The PDK used here is IHP SG13G2 with a modified .lib file: the timing, capacitance and power values were changed, while the .lef, .gds and wire RC files are unchanged. All results below are for the modified .lib, and differ from what the original PDK gives.

`src/rtl/keccak_round_ctrl_pkg.sv`:
```
// Shared parameters, state encoding and width helpers for the Keccak round sequencer.
package keccak_round_ctrl_pkg;

    localparam int KRC_NUM_SUB_ROUNDS  = 1;
    localparam int KRC_MAX_ROUND_COUNT = 24 * KRC_NUM_SUB_ROUNDS;
    localparam int KRC_PARALLEL_SLICES = 64 / KRC_NUM_SUB_ROUNDS;

    function automatic int krc_clog2(input int value);
        int result;
        int rem;
        result = 0;
        rem    = value - 1;
        for (int i = 0; i < 32; i++) begin
            if (rem > 0) begin
                result = result + 1;
                rem    = rem >> 1;
            end
        end
        return result;
    endfunction

    // The slice selector keeps one bit even when there is only a single slice group.
    function automatic int krc_sel_width(input int nsr);
        return (nsr > 1) ? krc_clog2(nsr) : 1;
    endfunction

    localparam int KRC_ROUND_COUNT_WIDTH = krc_clog2(KRC_MAX_ROUND_COUNT + 1);

    typedef enum logic [1:0] {
        KRC_IDLE  = 2'd0,
        KRC_RUN   = 2'd1,
        KRC_DRAIN = 2'd2,
        KRC_DONE  = 2'd3
    } krc_state_t;

endpackage

```
`src/rtl/keccak_round_ctrl_if.sv`:
```
// Handshake and datapath-control bundle between the round sequencer and its neighbours.
interface keccak_round_ctrl_if #(
    parameter int RCW = 5,
    parameter int SSW = 1
);
    logic           start;
    logic           stall;
    logic [RCW-1:0] round;
    logic           perm_en;
    logic [RCW-1:0] sub_idx;
    logic [SSW-1:0] slice_sel;
    logic           first_sub;
    logic           last_sub;
    logic           busy;
    logic           done;

    modport master (
        input  start, stall,
        output round, perm_en, sub_idx, slice_sel, first_sub, last_sub, busy, done
    );

    modport slave (
        output start, stall,
        input  round, perm_en, sub_idx, slice_sel, first_sub, last_sub, busy, done
    );
endinterface

```
`src/rtl/keccak_round_ctrl.sv`:
```
// Sub-round sequencer for Keccak-f[1600]: drives rc.round and issues perm_en one cycle
// later so that it lines up with the registered round constant.
module keccak_round_ctrl
    import keccak_round_ctrl_pkg::*;
#(
    parameter int NSR  = KRC_NUM_SUB_ROUNDS,
    parameter int MAXR = 24 * NSR,
    parameter int RCW  = krc_clog2(MAXR + 1),
    parameter int SSW  = krc_sel_width(NSR)
) (
    input  logic                 clk,
    input  logic                 rst,
    keccak_round_ctrl_if.master  bus
);

    localparam logic [RCW-1:0] ROUND_IDLE = RCW'(MAXR);
    localparam logic [RCW-1:0] ROUND_LAST = RCW'(MAXR - 1);

    krc_state_t     state_reg;
    krc_state_t     state_next;
    logic [RCW-1:0] round_reg;
    logic [RCW-1:0] round_next;
    logic           perm_en_reg;
    logic [RCW-1:0] sub_idx_reg;
    logic           first_sub_reg;
    logic           last_sub_reg;
    logic           issue;

    assign issue = (state_reg == KRC_RUN) && !bus.stall;

    always_comb begin
        state_next = state_reg;
        round_next = round_reg;
        case (state_reg)
            KRC_IDLE: begin
                if (bus.start) begin
                    state_next = KRC_RUN;
                    round_next = '0;
                end
            end
            KRC_RUN: begin
                // A stalled cycle keeps round, so rc re-fetches the same constant.
                if (!bus.stall) begin
                    round_next = round_reg + RCW'(1);
                    if (round_reg == ROUND_LAST) begin
                        state_next = KRC_DRAIN;
                    end
                end
            end
            KRC_DRAIN: begin
                state_next = KRC_DONE;
            end
            KRC_DONE: begin
                state_next = KRC_IDLE;
            end
            default: begin
                state_next = KRC_IDLE;
                round_next = ROUND_IDLE;
            end
        endcase
    end

    always_ff @(posedge clk) begin
        if (!rst) begin
            state_reg     <= KRC_IDLE;
            round_reg     <= ROUND_IDLE;
            perm_en_reg   <= 1'b0;
            sub_idx_reg   <= '0;
            first_sub_reg <= 1'b0;
            last_sub_reg  <= 1'b0;
        end else begin
            state_reg     <= state_next;
            round_reg     <= round_next;
            perm_en_reg   <= issue;
            first_sub_reg <= issue && (round_reg == '0);
            last_sub_reg  <= issue && (round_reg == ROUND_LAST);
            if (issue) begin
                sub_idx_reg <= round_reg;
            end
        end
    end

    assign bus.round     = round_reg;
    assign bus.perm_en   = perm_en_reg;
    assign bus.sub_idx   = sub_idx_reg;
    assign bus.first_sub = first_sub_reg;
    assign bus.last_sub  = last_sub_reg;
    assign bus.busy      = (state_reg != KRC_IDLE);
    assign bus.done      = (state_reg == KRC_DONE);

    generate
        if (NSR > 1) begin : g_slice_sel
            assign bus.slice_sel = sub_idx_reg[SSW-1:0];
        end else begin : g_single_slice
            assign bus.slice_sel = '0;
        end
    endgenerate

endmodule
```
`src/flat_wrapper.sv`:
```
// flat-port wrapper written by rule: the top's interface ports become plain ports
module keccak_round_ctrl_flat import keccak_round_ctrl_pkg::*;
#(
    parameter int NSR  = KRC_NUM_SUB_ROUNDS,
    parameter int MAXR = 24 * NSR,
    parameter int RCW  = krc_clog2(MAXR + 1),
    parameter int SSW  = krc_sel_width(NSR)
)
  (clk, rst, bus_start, bus_stall, bus_round, bus_perm_en, bus_sub_idx, bus_slice_sel, bus_first_sub, bus_last_sub, bus_busy, bus_done);
  keccak_round_ctrl_if #(.RCW(RCW), .SSW(SSW)) bus_i ();
  input  logic clk;
  input  logic rst;
  input wire logic [$bits(bus_i.start)-1:0] bus_start;
  input wire logic [$bits(bus_i.stall)-1:0] bus_stall;
  output wire logic [$bits(bus_i.round)-1:0] bus_round;
  output wire logic [$bits(bus_i.perm_en)-1:0] bus_perm_en;
  output wire logic [$bits(bus_i.sub_idx)-1:0] bus_sub_idx;
  output wire logic [$bits(bus_i.slice_sel)-1:0] bus_slice_sel;
  output wire logic [$bits(bus_i.first_sub)-1:0] bus_first_sub;
  output wire logic [$bits(bus_i.last_sub)-1:0] bus_last_sub;
  output wire logic [$bits(bus_i.busy)-1:0] bus_busy;
  output wire logic [$bits(bus_i.done)-1:0] bus_done;
  assign bus_i.start = bus_start;
  assign bus_i.stall = bus_stall;
  assign bus_round = bus_i.round;
  assign bus_perm_en = bus_i.perm_en;
  assign bus_sub_idx = bus_i.sub_idx;
  assign bus_slice_sel = bus_i.slice_sel;
  assign bus_first_sub = bus_i.first_sub;
  assign bus_last_sub = bus_i.last_sub;
  assign bus_busy = bus_i.busy;
  assign bus_done = bus_i.done;
  keccak_round_ctrl #(.NSR(NSR), .MAXR(MAXR), .RCW(RCW), .SSW(SSW)) u_core (.clk(clk), .rst(rst), .bus(bus_i));
endmodule
```
`config.mk`:
```
export PLATFORM = ihp-sg13g2
export DESIGN_NAME = keccak_round_ctrl_flat
export DESIGN_NICKNAME = d
export VERILOG_FILES = /design/src/rtl/keccak_round_ctrl_pkg.sv /design/src/rtl/keccak_round_ctrl_if.sv /design/src/rtl/keccak_round_ctrl.sv /design/src/flat_wrapper.sv
export SDC_FILE = /design/constraint.sdc
export NUM_CORES = 1
export LEC_CHECK = 0
export ABC_AREA = 0
export BUFFER_PORTS_ARGS = -buffer_cell sg13g2_buf_2
export CORE_AREA = 18 18 81 84
export CTS_CLUSTER_SIZE = 6
export DETAILED_ROUTE_END_ITERATION = 8
export DIE_AREA = 0 0 99 102
export GPL_ROUTABILITY_DRIVEN = 1
export LIB_FILES = /design/modified/sg13g2_stdcell_typ_1p20V_25C.lib
export SLEW_MARGIN = 20
export SYNTH_ARGS = -nofsm -noshare
export SYNTH_HDL_FRONTEND = slang
export SYNTH_SLANG_ARGS = --single-unit
```
`constraint.sdc`:
```
create_clock -name clk -period 2 [get_ports clk]
set_input_delay 0.2 -clock clk [delete_from_list [all_inputs] [get_ports clk]]
set_output_delay 0.2 -clock clk [all_outputs]
set_load 0.01 [all_outputs]
```
`ihp-sg13g2_excerpts/config.mk`:
```
# Some lines of ihp-sg13g2/config.mk
# The design's config.mk overrides what is set with ?=.
export DONT_USE_CELLS += \
sg13g2_lgcp_1 \
sg13g2_sighold \
sg13g2_slgcp_1 \
sg13g2_dfrbp_2
export IO_PLACER_V ?= Metal2
export IO_PLACER_H ?= Metal3
export CORE_MARGIN ?= 17.5
export PLACE_DENSITY ?= 0.65
export MIN_ROUTING_LAYER    ?= Metal2
export MAX_ROUTING_LAYER    ?= Metal5
```
`ihp-sg13g2_excerpts/tech.lef`:
```
# Some lines of ihp-sg13g2/lef/sg13g2_tech.lef
LAYER Metal1
  TYPE ROUTING ;
  DIRECTION HORIZONTAL ;
  PITCH 0.42 ;
  WIDTH 0.16 ;
END Metal1
LAYER Metal2
  TYPE ROUTING ;
  DIRECTION VERTICAL ;
  PITCH 0.48 ;
  WIDTH 0.20 ;
END Metal2
LAYER Metal3
  TYPE ROUTING ;
  DIRECTION HORIZONTAL ;
  PITCH 0.42 ;
  WIDTH 0.20 ;
END Metal3
LAYER Metal4
  TYPE ROUTING ;
  DIRECTION VERTICAL ;
  PITCH 0.48 ;
  WIDTH 0.20 ;
END Metal4
LAYER Metal5
  TYPE ROUTING ;
  DIRECTION HORIZONTAL ;
  PITCH 0.42 ;
  WIDTH 0.20 ;
END Metal5
# Some lines of ihp-sg13g2/lef/sg13g2_stdcell.lef
SITE CoreSite
  CLASS CORE ;
  SIZE 0.48 BY 3.78 ;
END CoreSite
```
`ihp-sg13g2_excerpts/setRC.tcl`:
```
# Some lines of ihp-sg13g2/setRC.tcl
# Resistance in kohm and capacitance in pF, per um of wire. Final timing uses extracted values instead.
set_layer_rc -layer Metal2 -resistance 2.53519E-03 -capacitance 1.69121E-04
set_layer_rc -layer Metal3 -resistance 1.54329E-03 -capacitance 1.82832E-04
set_layer_rc -layer Metal4 -resistance 6.31424E-04 -capacitance 1.66454E-04
set_layer_rc -layer Metal5 -resistance 6.84051E-04 -capacitance 8.57431E-05
set_wire_rc -signal -resistance 2.07259E-03 -capacitance 1.73072E-04
set_wire_rc -clock -resistance 2.48603E-03 -capacitance 1.44812E-04
```
`ihp-sg13g2_excerpts/modified/cells.lib`:
```
/* modified .lib: these are not the original PDK's values */
/* Excerpt of the modified library that the flow read. Cells: for some kinds of gate, the type with
   the most instances after synthesis of the first run. Some cells of the worst setup path after
   layout of the first run are included. Delay tables are given for some arcs of that path, cut to
   the rows and columns near its slews and loads. Further tables are examples, with their first few
   index points only. Other cells, attributes and tables are omitted. */
/* /design/modified/sg13g2_stdcell_typ_1p20V_25C.lib (modified) */
library (sg13g2_stdcell_typ_1p20V_25C) {
  delay_model : table_lookup;
  capacitive_load_unit (1,pf);
  leakage_power_unit : "1pW";
  time_unit : "1ns";
  voltage_unit : "1V";
  nom_voltage : 1.2;
  power_lut_template (POWER_7x7ds1) {
    variable_1 : input_transition_time;
    variable_2 : total_output_net_capacitance;
  }
  lu_table_template (TIMING_DELAY_7x7ds1) {
    variable_1 : input_net_transition;
    variable_2 : total_output_net_capacitance;
  }
  power_lut_template (passive_POWER_7x1ds1) {
    variable_1 : input_transition_time;
  }
  cell (sg13g2_a21oi_1) {
    area : 9.072;
    cell_leakage_power : 96.1607;
    pin (Y) {
      direction : "output";
      function : "!((A1*A2)+B1)";
      timing () {
        related_pin : "A1";
        timing_sense : negative_unate;
        timing_type : combinational;
        cell_rise (TIMING_DELAY_7x7ds1) {
          index_1 ("0.0186, 0.0966");
          index_2 ("0.001, 0.0234");
          values ( \
            "0.0576995, 0.219805", \
            "0.0893568, 0.259729" \
          );
        }
      }
      internal_power () {
        related_pin : "B1";
        rise_power (POWER_7x7ds1) {
          index_1 ("0.0186, 0.0966");
          index_2 ("0.001, 0.0234");
          values ( \
            "0.00244731, 0.00293559", \
            "0.00238244, 0.00266401" \
          );
        }
      }
    }
    pin (A1) {
      direction : "input";
      capacitance : 0.00244128;
    }
    pin (A2) {
      direction : "input";
      capacitance : 0.00247009;
    }
    pin (B1) {
      direction : "input";
      capacitance : 0.00233141;
    }
  }
  cell (sg13g2_and3_1) {
    area : 12.7008;
    cell_leakage_power : 202.394;
    pin (X) {
      direction : "output";
      function : "(A*B*C)";
      timing () {
        related_pin : "A";
        timing_sense : positive_unate;
        timing_type : combinational;
        cell_rise (TIMING_DELAY_7x7ds1) {
          index_1 ("0.0186, 0.0966");
          index_2 ("0.001, 0.0234, 0.039");
          values ( \
            "0.0728193, 0.134061, 0.169672", \
            "0.098577, 0.160233, 0.196076" \
          );
        }
      }
    }
    pin (A) {
      direction : "input";
      capacitance : 0.00240893;
    }
    pin (B) {
      direction : "input";
      capacitance : 0.00238869;
    }
    pin (C) {
      direction : "input";
      capacitance : 0.00239636;
    }
  }
  cell (sg13g2_buf_1) {
    area : 7.2576;
    pin (X) {
      direction : "output";
      function : "A";
      timing () {
        related_pin : "A";
        timing_sense : positive_unate;
        timing_type : combinational;
        cell_rise (TIMING_DELAY_7x7ds1) {
          index_1 ("0.0186, 0.0966, 0.174");
          index_2 ("0.001, 0.0234, 0.039");
          values ( \
            "0.0646112, 0.14991, 0.206558", \
            "0.107867, 0.193996, 0.250738", \
            "0.134924, 0.222013, 0.278646" \
          );
        }
      }
    }
    pin (A) {
      direction : "input";
      capacitance : 0.00156174;
    }
  }
  cell (sg13g2_buf_2) {
    area : 9.072;
    cell_leakage_power : 225.116;
    pin (X) {
      direction : "output";
      function : "A";
      timing () {
        related_pin : "A";
        timing_sense : positive_unate;
        timing_type : combinational;
        cell_rise (TIMING_DELAY_7x7ds1) {
          index_1 ("0.0186, 0.0966");
          index_2 ("0.001, 0.0468");
          values ( \
            "0.0728888, 0.164063", \
            "0.121561, 0.21414" \
          );
        }
      }
    }
    pin (A) {
      direction : "input";
      capacitance : 0.00180729;
    }
  }
  cell (sg13g2_dfrbpq_1) {
    area : 48.9888;
    cell_leakage_power : 520.726;
    pin (Q) {
      direction : "output";
      function : "IQ";
      timing () {
        related_pin : "CLK";
        timing_sense : non_unate;
        timing_type : rising_edge;
        cell_rise (TIMING_DELAY_7x7ds1) {
          index_1 ("0.0186, 0.0966");
          index_2 ("0.001, 0.0234, 0.039");
          values ( \
            "0.167254, 0.237065, 0.283413", \
            "0.207455, 0.277881, 0.324353" \
          );
        }
      }
    }
    pin (CLK) {
      direction : "input";
      capacitance : 0.00193878;
      internal_power () {
        rise_power (passive_POWER_7x1ds1) {
          index_1 ("0.0186, 0.0966, 0.174");
          values ( \
            "0.00784323, 0.00756895, 0.0075877" \
          );
        }
      }
    }
    pin (D) {
      direction : "input";
      capacitance : 0.000993734;
    }
    pin (RESET_B) {
      direction : "input";
      capacitance : 0.00356066;
    }
    ff (IQ,IQN) {
      clear : "RESET_B'";
      clocked_on : "CLK";
      next_state : "D";
    }
  }
  cell (sg13g2_inv_1) {
    area : 5.4432;
    cell_leakage_power : 88.2045;
    pin (Y) {
      direction : "output";
      function : "!(A)";
      timing () {
        related_pin : "A";
        timing_sense : negative_unate;
        timing_type : combinational;
        cell_rise (TIMING_DELAY_7x7ds1) {
          index_1 ("0.0186, 0.0966, 0.174");
          index_2 ("0.001, 0.0234, 0.039");
          values ( \
            "0.0189195, 0.0781051, 0.117886", \
            "0.0366467, 0.117189, 0.158555", \
            "0.0455026, 0.148148, 0.194338" \
          );
        }
      }
    }
    pin (A) {
      direction : "input";
      capacitance : 0.00186384;
    }
  }
  cell (sg13g2_mux2_2) {
    area : 19.9584;
    cell_leakage_power : 377.336;
    pin (X) {
      direction : "output";
      function : "(!S*A0)+(S*A1)";
      timing () {
        related_pin : "A0";
        timing_sense : positive_unate;
        timing_type : combinational;
        cell_rise (TIMING_DELAY_7x7ds1) {
          index_1 ("0.0186, 0.0966, 0.174");
          index_2 ("0.001, 0.0468, 0.078");
          values ( \
            "0.119715, 0.223123, 0.281925", \
            "0.169826, 0.27383, 0.332535", \
            "0.206231, 0.312418, 0.371105" \
          );
        }
      }
    }
    pin (A0) {
      direction : "input";
      capacitance : 0.00207906;
    }
    pin (A1) {
      direction : "input";
      capacitance : 0.00215645;
    }
    pin (S) {
      direction : "input";
      capacitance : 0.00378164;
    }
  }
  cell (sg13g2_nand3_1) {
    area : 9.072;
    cell_leakage_power : 75.8508;
    pin (Y) {
      direction : "output";
      function : "!(A*B*C)";
      timing () {
        related_pin : "A";
        timing_sense : negative_unate;
        timing_type : combinational;
        cell_rise (TIMING_DELAY_7x7ds1) {
          index_1 ("0.0186, 0.0966, 0.174");
          index_2 ("0.001, 0.0234, 0.039");
          values ( \
            "0.02485, 0.0867056, 0.128647", \
            "0.0478154, 0.128397, 0.171687", \
            "0.0592112, 0.161527, 0.209806" \
          );
        }
      }
      internal_power () {
        related_pin : "C";
        rise_power (POWER_7x7ds1) {
          index_1 ("0.0186, 0.0966");
          index_2 ("0.001, 0.0234");
          values ( \
            "0.00160658, 0.00161472", \
            "0.00146154, 0.00154183" \
          );
        }
      }
    }
    pin (A) {
      direction : "input";
      capacitance : 0.00282217;
    }
    pin (B) {
      direction : "input";
      capacitance : 0.0029493;
    }
    pin (C) {
      direction : "input";
      capacitance : 0.00291959;
    }
  }
  cell (sg13g2_nor2_1) {
    area : 7.2576;
    cell_leakage_power : 82.9235;
    pin (Y) {
      direction : "output";
      function : "!(A+B)";
      timing () {
        related_pin : "A";
        timing_sense : negative_unate;
        timing_type : combinational;
        cell_rise (TIMING_DELAY_7x7ds1) {
          index_1 ("0.0186, 0.0966");
          index_2 ("0.001, 0.0234, 0.039");
          values ( \
            "0.0348168, 0.143521, 0.218038", \
            "0.0544568, 0.169353, 0.24412" \
          );
        }
      }
    }
    pin (A) {
      direction : "input";
      capacitance : 0.00249336;
    }
    pin (B) {
      direction : "input";
      capacitance : 0.00239363;
    }
  }
  cell (sg13g2_o21ai_1) {
    area : 9.072;
    cell_leakage_power : 132.972;
    pin (Y) {
      direction : "output";
      function : "!((A1+A2)*B1)";
      timing () {
        related_pin : "A1";
        timing_sense : negative_unate;
        timing_type : combinational;
        cell_rise (TIMING_DELAY_7x7ds1) {
          index_1 ("0.0186, 0.0966, 0.174");
          index_2 ("0.001, 0.0234, 0.039");
          values ( \
            "0.0848887, 0.284006, 0.42035", \
            "0.121092, 0.325161, 0.461863", \
            "0.144633, 0.360382, 0.497585" \
          );
        }
      }
    }
    pin (A1) {
      direction : "input";
      capacitance : 0.00293325;
    }
    pin (A2) {
      direction : "input";
      capacitance : 0.00290632;
    }
    pin (B1) {
      direction : "input";
      capacitance : 0.00279238;
    }
  }
  cell (sg13g2_or2_2) {
    area : 10.8864;
    cell_leakage_power : 183.25;
    pin (X) {
      direction : "output";
      function : "(A+B)";
      timing () {
        related_pin : "A";
        timing_sense : positive_unate;
        timing_type : combinational;
        cell_rise (TIMING_DELAY_7x7ds1) {
          index_1 ("0.0186, 0.0966, 0.174");
          index_2 ("0.001, 0.0468");
          values ( \
            "0.04727, 0.0981128", \
            "0.0767666, 0.128155", \
            "0.0969164, 0.149826" \
          );
        }
      }
    }
    pin (A) {
      direction : "input";
      capacitance : 0.00164558;
    }
    pin (B) {
      direction : "input";
      capacitance : 0.00153003;
    }
  }
  cell (sg13g2_tiehi) {
    area : 7.2576;
    cell_leakage_power : 62.7114;
    pin (L_HI) {
      direction : "output";
      function : "1";
    }
  }
  cell (sg13g2_xor2_1) {
    area : 14.5152;
    cell_leakage_power : 192.21;
    pin (X) {
      direction : "output";
      function : "(A^B)";
      timing () {
        related_pin : "A";
        timing_sense : non_unate;
        timing_type : combinational;
        cell_rise (TIMING_DELAY_7x7ds1) {
          index_1 ("0.0186, 0.0966, 0.174");
          index_2 ("0.001, 0.0234");
          values ( \
            "0.0463937, 0.150627", \
            "0.0689983, 0.176776", \
            "0.0828315, 0.198788" \
          );
        }
      }
    }
    pin (A) {
      direction : "input";
      capacitance : 0.00557291;
    }
    pin (B) {
      direction : "input";
      capacitance : 0.00498154;
    }
  }
}
```
The following results are with the modified .lib, not the original.
== Word-level counts from Yosys, hierarchy flattened ==
Index checks and enable logic that the tools add are counted.
Operators by class
  add/subtract/negate cells: 1
  equality and inequality tests: 7
  mux-type cells: 7
  reduce and logical (&&, ||, !) cells: 10
Operator list (number)
  $mux 5: 2
  $pmux 5 s2: 1
  $pmux 2 s4: 1
  $mux 2: 3
  $ne 2x2->1 const B: 3
  $reduce_and 3->1: 2
  $add 5x1->5 const B: 1
  $eq 5x5->1 const B: 1
  $logic_not 5->1: 1
  $eq 2x2->1 const B: 2
  $reduce_bool 2->1: 2
  $logic_and 1x1->1: 3
  $eq 2x1->1 const B: 1
  $logic_not 2->1: 1
  $logic_not 1->1: 1
Word-level totals
  register bits after elaboration: 15
  input bits: 4

== Logic depth before layout (Yosys ltp) ==
Gate-level depths: netlist of the first run.
  depth in word-level cells: 4
  depth in mapped cells: 5

== Least setup slack after synthesis of the first run ==
OpenSTA, ideal clock, no wires.
  kind: register to register
  start: reg u_core.round_reg[0], in the netlist u_core.bus.round[0]
  end: reg u_core.round_reg[1], in the netlist u_core.bus.round[1]
  setup time: 0.128 ns
  data arrival time: 0.755 ns
  required time: 1.872 ns
  path slack: 1.117 ns
  cell stages (with the launch flop): 6
  buffers on the path: 1
  period minus slack after synthesis: 0.883 ns
  path through: dfrbpq_1 > buf_2 > nor2b_1 > mux2_1 > a22oi_1 > nor2_1
Between the ends
  longest elaborated chain between the ends: 3
RTL lines
  start: declaration: RTL line keccak_round_ctrl.sv:21  | logic [RCW-1:0] round_reg;
  start signal: assignment: RTL line keccak_round_ctrl.sv:73  | round_reg <= round_next;
  $add 5x1->5: RTL line keccak_round_ctrl.sv:44  | round_next = round_reg + RCW'(1);
  $mux 5: RTL line keccak_round_ctrl.sv:43  | if (!bus.stall) begin
  $pmux 5 s2: RTL line keccak_round_ctrl.sv:34  | case (state_reg)
Every way passes these cells. The select of a mux whose other input is x is not followed.
A chain may end at the register's enable or synchronous reset.

== Final worst setup path of the first run ==
  start: reg u_core.state_reg[0]
  end: out bus_busy
Between the ends
  longest elaborated chain between the ends: 1
RTL lines
  start: declaration: RTL line keccak_round_ctrl.sv:19  | krc_state_t state_reg;
  start signal: assignment: RTL line keccak_round_ctrl.sv:72  | state_reg <= state_next;
  $reduce_bool 2->1: RTL line keccak_round_ctrl.sv:88  | assign bus.busy = (state_reg != KRC_IDLE);
  end: declaration: RTL line flat_wrapper.sv:21  | output wire logic [$bits(bus_i.busy)-1:0] bus_busy;
Every way passes these cells.

== The excerpt's cells in the synthesized netlist of the first run ==
Instances and area
  dfrbpq_1: number 15, area of all instances 734.8 µm²
  nand3_1: number 7, area of all instances 63.5 µm²
  a21oi_1: number 6, area of all instances 54.4 µm²
  o21ai_1: number 5, area of all instances 45.4 µm²
  nor2_1: number 5, area of all instances 36.3 µm²
  inv_1: number 4, area of all instances 21.8 µm²
  and3_1: number 3, area of all instances 38.1 µm²
  buf_2: number 3, area of all instances 27.2 µm²
  xor2_1: number 2, area of all instances 29.0 µm²
  mux2_2: number 1, area of all instances 20.0 µm²
  or2_2: number 1, area of all instances 10.9 µm²
  buf_1: number 1, area of all instances 7.3 µm²
  tiehi: number 1, area of all instances 7.3 µm²
  other types (15): number 23, area of all instances 246.7 µm²
  total: number 77, area of all instances 1342.6 µm²

== Worst setup path after layout of the first run, arc by arc ==
With extracted wires. A load is pins plus wire; the timer also models wire resistance, so a delay can differ from the table's value at that load.
Launch
  kind: register to output
  clock arrival at the launching flip-flop: 0.2261 ns
Arc by arc
  dfrbpq_1: timing arc CLK -> Q, edges rise -> rise, input wire delay 0.0000 ns, input slew 0.0521 ns, load 0.0193 pF, cell delay 0.2415 ns, output arrival 0.4676 ns
  buf_1: timing arc A -> X, edges rise -> rise, input wire delay 0.0002 ns, input slew 0.0918 ns, load 0.0240 pF, cell delay 0.1933 ns, output arrival 0.6611 ns
  or2_2: timing arc A -> X, edges rise -> rise, input wire delay 0.0001 ns, input slew 0.1356 ns, load 0.0123 pF, cell delay 0.0997 ns, output arrival 0.7609 ns
  buf_2: timing arc A -> X, edges rise -> rise, input wire delay 0.0002 ns, input slew 0.0295 ns, load 0.0122 pF, cell delay 0.1019 ns, output arrival 0.8630 ns
End of the path
  data arrival time: 0.8631 ns
  required time: 1.8000 ns
  path slack: 0.9369 ns

The following results are with the modified .lib, not the original.
==> metrics.md, run 1 <==
| Metric | Value |
|---|---|
| Top-area cell type share of the netlist area | `54.7%` |
| Layout Cells excl Fill | `114` |
| Mapped Cells | `77` |
| R2r worst-path depth | `5` |
| N_taps | `0` |
| Most common library cell in the layout ignoring fill and taps | `buf_2` |
| HP Start | `rst` |
| Mean area per synthesized cell | `17.4 µm²` |
| Max-cap violations | `0` |
| Pre-CTS setup slack | `0.940 ns` |
| Vias | `585` |
| Status | `finished, final reports clean` |
| Register area | `735 µm²` |
| Cell area after placement | `0.00158 mm²` |
| CP required | `1.80 ns` |
| Synth unique cells | `28` |
| Final Cell Area | `0.00163 mm²` |
| Clock buffer count from CTS | `5` |
| Synthesized area | `0.00134 mm²` |
| WL final | `2490 µm` |
| Gpl congestion | `0.476` |
| Wirelength per Cell | `21.8 µm` |
| R2R setup slack | `0.96 ns` |
| Multi-input gate area | `513 µm²` |
| Initial Utilization | `33.5%` |
| CTS tree | `done` |
| Tot GR Track Use | `3.91%` |
| Clock Skew | `0.00803 ns` |
| Antenna Cells | `0` |
| HP Class | `input port to flop` |
| Minimum clock period | `1.06 ns` |
| Final Net Count | `119` |
| # setup viols final | `0` |
| Hold Path End | `u_core.bus.round[3]` |
| Root buffer cell | `buf_2` |
| Row Count | `17` |
| CTS sink cnt | `15` |
| Dpl hpwl | `1930 µm` |
| Fin. Hold Viols | `0` |
| Worst setup SP type | `flop` |
| Fin util | `40.6%` |
| Register area share after synthesis | `54.7%` |
| Initial DRT Pass Iterations | `2` |
| Largest net degree at the start of global routing | `9` |
| Slew @ Worst Pin | `0.190 ns` |
| Grt total ovfl | `0` |
| Fin crit share | `53.2%` |
| Largest area contributor in the netlist | `dfrbpq_1` |
| Setup_tns | `0 ns` |
| Iteration-0 DRC Markers | `20` |
| Clock Latency Late Sink | `0.23 ns` |
| Post-CTS setup buffer count | `0` |
| Top Ports | `20` |
| CP startpoint | `u_core.state_reg[0]` |
| Largest cells by area after synthesis | `dfrbpq_1, nand3_1, a21oi_1, o21ai_1, and3_1` |
| Vias per Instance | `5.13` |
| Number of fillers in the final layout | `261` |
| Vias in the first global route | `643` |
| PD cells | `262 mW/mm²` |
| Max-fanout violation count | `0` |
| Share of layout cells above drive strength 1 | `24.6%` |
| Core Area | `0.00401 mm²` |
| Cts hold-fix bufs | `0` |
| CP Max Fanout | `6` |
| Ys Warns | `1` |
| WHS Path Cells | `2` |
| Antenna violations before repair | `0` |
| Leakage power | `166 nW` |
| First-pass GRT wire length | `4110 µm` |
| Die area | `0.0101 mm²` |
| Residual DRC | `0` |
| ANT nets after route | `0` |
| Reg-to-reg endpoint | `u_core.bus.round[4]` |
| Fmax | `0.941 GHz` |
| Final Slew Violations | `0` |
| Die Y | `102 µm` |
| Worst-path clk slew | `0.05 ns` |
| IO Port Bufs | `18` |
| RSZ-0062 raised after global routing | `no` |
| Setup CP Type | `flop to output pin` |
| CP Data Arrival Time | `0.86 ns` |
| Final worst slack | `0.937 ns` |
| Max rail drop VDD | `1.51 mV` |
| Power Total | `0.428 mW` |
| Die Wd | `99 µm` |
| Post-CTS Resized | `0` |
| Worst r2r src | `u_core.state_reg[1]` |
| Critical path endpoint category | `output pin` |
| FF+latch count, synth | `15` |
| Dpl cells | `108` |
| Commonest cells after routing, fill and taps aside | `buf_2, dfrbpq_1, tiehi` |
| Synth-to-Final Area Change | `21.4%` |
| H-tree Lvls | `2` |
| Worst slew margin | `92.4%` |
| Primary FF master, synth | `dfrbpq_1` |
| Min Hold Slack | `0.164 ns` |
| Clock tree buffer depth | `2` |
[area by class of cell]
cell class                 count  area share [%]
sequential                    15            45.1
clock buffer                   5            2.78
inverter                       4            1.34
multi-input combinational     51            31.5
clock inverter                 1           0.334
tie                           16            7.13
timing repair buffer          22            11.8
[how the worst max path moves through the flow]
stage,cells past startpoint,slack [ns],end
5_1_grt,3,0.83,bus_busy
6_report,3,0.94,bus_busy
2_1_floorplan,5,1.12,u_core.bus.round[1]
3_5_place_dp,6,0.94,u_core.bus.round[4]
4_1_cts,3,0.92,bus_busy
3_3_place_gp,6,0.99,u_core.bus.round[4]
[where the power goes]
part / internal [mW] / switching, mW
combinational: 0.0130 / 0.0220
clock: 0.0407 / 0.0539
sequential: 0.292 / 0.00596
total: 0.346 / 0.0819
[per-layer routing]
layer   global-route usage (%)  routed length [µm]  up-vias
Metal1                       -                   -      328
Metal2                    10.7                1470      251
Metal3                    5.50                 998        6
Metal4                       0                  17        0
Metal5                       0                   0        -
[Yosys cell counts, types with 2 or more instances]
library cell	instances
dfrbpq_1	15
nand3_1	7
a21oi_1	6
nand2_1	5
nor2_1	5
o21ai_1	5
inv_1	4
and3_1	3
buf_2	3
a22oi_1	2
nand4_1	2
nor2_2	2
nor2b_1	2
xor2_1	2
[worst max-delay path, stage by stage (launching register included)]
cell	delay (ns)
dfrbpq_1	0.24
buf_1	0.19
or2_2	0.10
buf_2	0.10
[cells by family (layout without fill, tap and decap cells)]
logic type / after synthesis / in the layout / share of synthesized area (%)
other: 2 / 16 / 1.08
AOI/OAI and AO/OA: 13 / 13 / 9.05
muxes: 2 / 2 / 2.84
buffers and inverters: 9 / 32 / 5.95
DFF: 15 / 15 / 54.7
xor gates and xnor gates: 3 / 3 / 3.24
and+or+nand+nor: 33 / 33 / 23.1
(Power assumes the default switching activity.)
==> run 2: changes to the inputs <==
Settings changed: ABC_AREA 0 to 1.
Clock period 2 ns to 1 ns, I/O delays scaled along.
The following results are with the modified .lib, not the original.
==> metrics.md, run 2 <==
| Metric | Value |
|---|---|
| CP Cell Sequence | `inv_4, nor3_2, nor2_2, nor2b_2, nor2_1, inv_2, nand2_1, nand2_1` |
| R2R setup slack | `0.13 ns (-0.83 ns)` |
| ANT nets after route | `0 (unchanged)` |
| Antenna Cells | `0 (unchanged)` |
| Initial DRT Pass Iterations | `4 (+2)` |
| Top Ports | `20 (unchanged)` |
| Setup crit end | `u_core.bus.round[3]` |
| Commonest cells after routing, fill and taps aside | `buf_2, nor2_1, dfrbpq_1, tiehi` |
| Vias in the first global route | `651 (+1.2%)` |
| Wirelength per Cell | `19.1 µm (-13%)` |
| Max rail drop VDD | `1.85 mV (+23%)` |
| Worst r2r src | `u_core.state_reg[0]` |
| PD cells | `562 mW/mm² (+110%)` |
| CTS sink cnt | `15 (unchanged)` |
| Row Count | `17 (unchanged)` |
| Vias per Instance | `4.94 (-3.8%)` |
| Worst setup SP type | `flop` |
| Mean area per synthesized cell | `15.0 µm² (-14%)` |
| Post-synthesis simple-gate area fraction | `35.4% (+12 points)` |
| Synth unique cells | `19 (-32%)` |
| # setup viols final | `0 (unchanged)` |
| Worst slew margin | `92.1% (-0.32 points)` |
| Clock buffer count from CTS | `5 (unchanged)` |
| CTS tree | `done` |
| Setup CP Type | `flop to flop` |
| Die Wd | `99 µm (unchanged)` |
| Mapped Cells | `91 (+18%)` |
| Clock tree buffer depth | `2 (unchanged)` |
| Cts hold-fix bufs | `0 (unchanged)` |
| Critical path's largest stage delay | `0.26 ns (+0.02 ns)` |
| Primary FF master, synth | `dfrbpq_1` |
| Fin util | `41.9% (+1.2 points)` |
| Gpl congestion | `0.489 (+2.7%)` |
| Core Area | `0.00401 mm² (unchanged)` |
| WL final | `2460 µm (-1.0%)` |
| Die area | `0.0101 mm² (unchanged)` |
| Worst-path clk slew | `0.05 ns (about the same)` |
| Initial Utilization | `34.0% (+0.50 points)` |
| Metal2 wire length | `1280 µm (-13%)` |
| RSZ-0062 raised after global routing | `no` |
| Most frequent cell after synthesis | `nor2_1` |
| Root buffer cell | `buf_2` |
| H-tree Lvls | `2 (unchanged)` |
| Max-cap violations | `0 (unchanged)` |
| Fin. Hold Viols | `0 (unchanged)` |
| CP required | `1.11 ns (-0.69 ns)` |
| Pre-CTS setup slack | `0.143 ns (-0.797 ns)` |
| Iteration-0 DRC Markers | `44 (+120%)` |
| Synthesized area | `0.00136 mm² (+1.5%)` |
| Critical path endpoint category | `flop` |
| Max-fanout violation count | `0 (unchanged)` |
| Minimum clock period | `0.870 ns` |
| Vias | `637 (+8.9%)` |
| Min Hold Slack | `0.0418 ns (-0.122 ns)` |
| FF+latch count, synth | `15 (unchanged)` |
| Largest area contributor in the netlist | `dfrbpq_1` |
| Leakage power | `162 nW (-2.6%)` |
| Clock Latency Late Sink | `0.23 ns (about the same)` |
| Final Net Count | `134 (+13%)` |
| N_taps | `0 (unchanged)` |
| Main combinational cell family by area after synthesis | `simple AND/OR/NAND/NOR gates` |
| Most common library cell in the layout ignoring fill and taps | `buf_2` |
| Grt total ovfl | `0 (unchanged)` |
| Antenna violations before repair | `0 (unchanged)` |
| Dpl hpwl | `1960 µm (+1.6%)` |
| Status | `finished, final reports clean` |
| Largest net degree at the start of global routing | `9 (unchanged)` |
| Register area share after synthesis | `53.9% (-0.80 points)` |
| First-pass GRT wire length | `3960 µm (-3.7%)` |
| Post-CTS setup buffer count | `0 (unchanged)` |
| Compound-Gate Fraction of Synth Area | `2.66% (-6.4 points)` |
| Metal3 Wirelength | `1140 µm (+14%)` |
| Share of layout cells above drive strength 1 | `27.1% (+2.6 points)` |
| IO Port Bufs | `18 (unchanged)` |
| Tot GR Track Use | `3.66% (-0.25 points)` |
| Slew @ Worst Pin | `0.198 ns (+0.00809 ns)` |
| Setup_tns | `0 ns (unchanged)` |
| Clock Skew | `0.00858 ns (+0.000548 ns)` |
| Die Y | `102 µm (unchanged)` |
| Fin crit share | `87.0%` |
| CP Max Fanout | `8 (+2)` |
| R2r worst-path depth | `8 (+3)` |
| Synth-to-Final Area Change | `23.2%` |
| Post-CTS Resized | `0 (unchanged)` |
| Routed length on Metal4 | `43 µm (+150%)` |
| Largest cells by area after synthesis | `dfrbpq_1, nor2_1, nor3_1, nand2_1, inv_1` |
| Final Slew Violations | `0 (unchanged)` |
| Xor/xnor share of the synthesized area | `0% (-3.2 points)` |
| Fmax | `1.15 GHz` |
| Final worst slack | `0.130 ns (-0.806 ns)` |
| HP Class | `input port to flop` |
| CP most frequent cell | `nand2_1` |
| CP max stage cell | `dfrbpq_1` |
| CP startpoint | `u_core.state_reg[0]` |
| Reg-to-reg endpoint | `u_core.bus.round[3]` |
| Post-synth top cells | `nor2_1, dfrbpq_1, nand2_1` |
| Top-area cell type share of the netlist area | `53.9% (-0.80 points)` |
| Ys Warns | `1 (unchanged)` |
| Residual DRC | `0 (unchanged)` |
| Mux contribution to synthesized area | `0% (-2.8 points)` |
| CP Data Arrival Time | `0.98 ns (+0.12 ns)` |
-- run 2: cell types whose count changed after synthesis, moves of 3 or more --
cell | previous run | this run
nor3_1 | 1 | 10
inv_2 | 0 | 3
nor2_1 | 5 | 18
nor2_2 | 2 | 5
nand3_1 | 7 | 0
o21ai_1 | 5 | 0
inv_1 | 4 | 10
buf_2 | 3 | 0
nand2_1 | 5 | 11
-- run 2: cell type report --
class | instances | area [µm²]
Clock buffer | 5 | 45.4
Timing Repair Buffer | 19 | 171
Sequential cell | 15 | 735
Multi-Input combinational cell | 59 | 519
Inverter | 14 | 87.1
Tie cell | 16 | 116
Clock inverter | 1 | 5.44
Fill cell | 261 | 2330
-- run 2: metrics by stage --
| step | cells | power (mW) | cell area, µm² |
|---|---|---|---|
| final | 129 | 0.943 | 1680 |
| after global routing | 129 | 1.00 | 1680 |
| after CTS | 129 | 0.955 | 1680 |
| after detailed placement | 123 | 0.764 | 1630 |
| after global placement | 123 | 0.760 | 1630 |
| after floorplan | 105 | 0.709 | 1460 |
-- run 2: worst min-delay path by stage --
stage / startpoint / end / slack, ns / depth (start not counted)
6_report: rst / u_core.bus.round[3] / 0.04 / 2
5_1_grt: rst / u_core.bus.round[3] / 0.03 / 2
4_1_cts: rst / u_core.bus.round[3] / 0.03 / 2
3_5_place_dp: rst / u_core.bus.round[3] / 0.28 / 2
3_3_place_gp: rst / u_core.bus.round[3] / 0.28 / 2
2_1_floorplan: rst / u_core.bus.round[3] / 0.17 / 1
-- run 2: critical path, delay by kind of cell, from the launching register on --
family	cells	cell delay (ns)
simple gates	6	0.41
flops	1	0.26
buf+inv	2	0.07
-- run 2: cell families after synthesis --
group,after synthesis
buf+inv,15
compound gates,4
other cells,2
simple gates,55
flops,15
-- run 2: per-layer routing --
metal,part of all wire (%),vias to the layer above,GRT usage [%]
Metal1,-,354,-
Metal2,52,272,8.79
Metal3,46,11,6.09
Metal4,1.7,0,0
Metal5,0,-,0
-- run 2: power breakdown --
group / internal, mW / switching (mW) / total [mW]
logic: 0.0460 / 0.0867 / 0.133
registers: 0.604 / 0.0189 / 0.623
clock network: 0.0814 / 0.105 / 0.187
total: 0.732 / 0.211 / 0.943
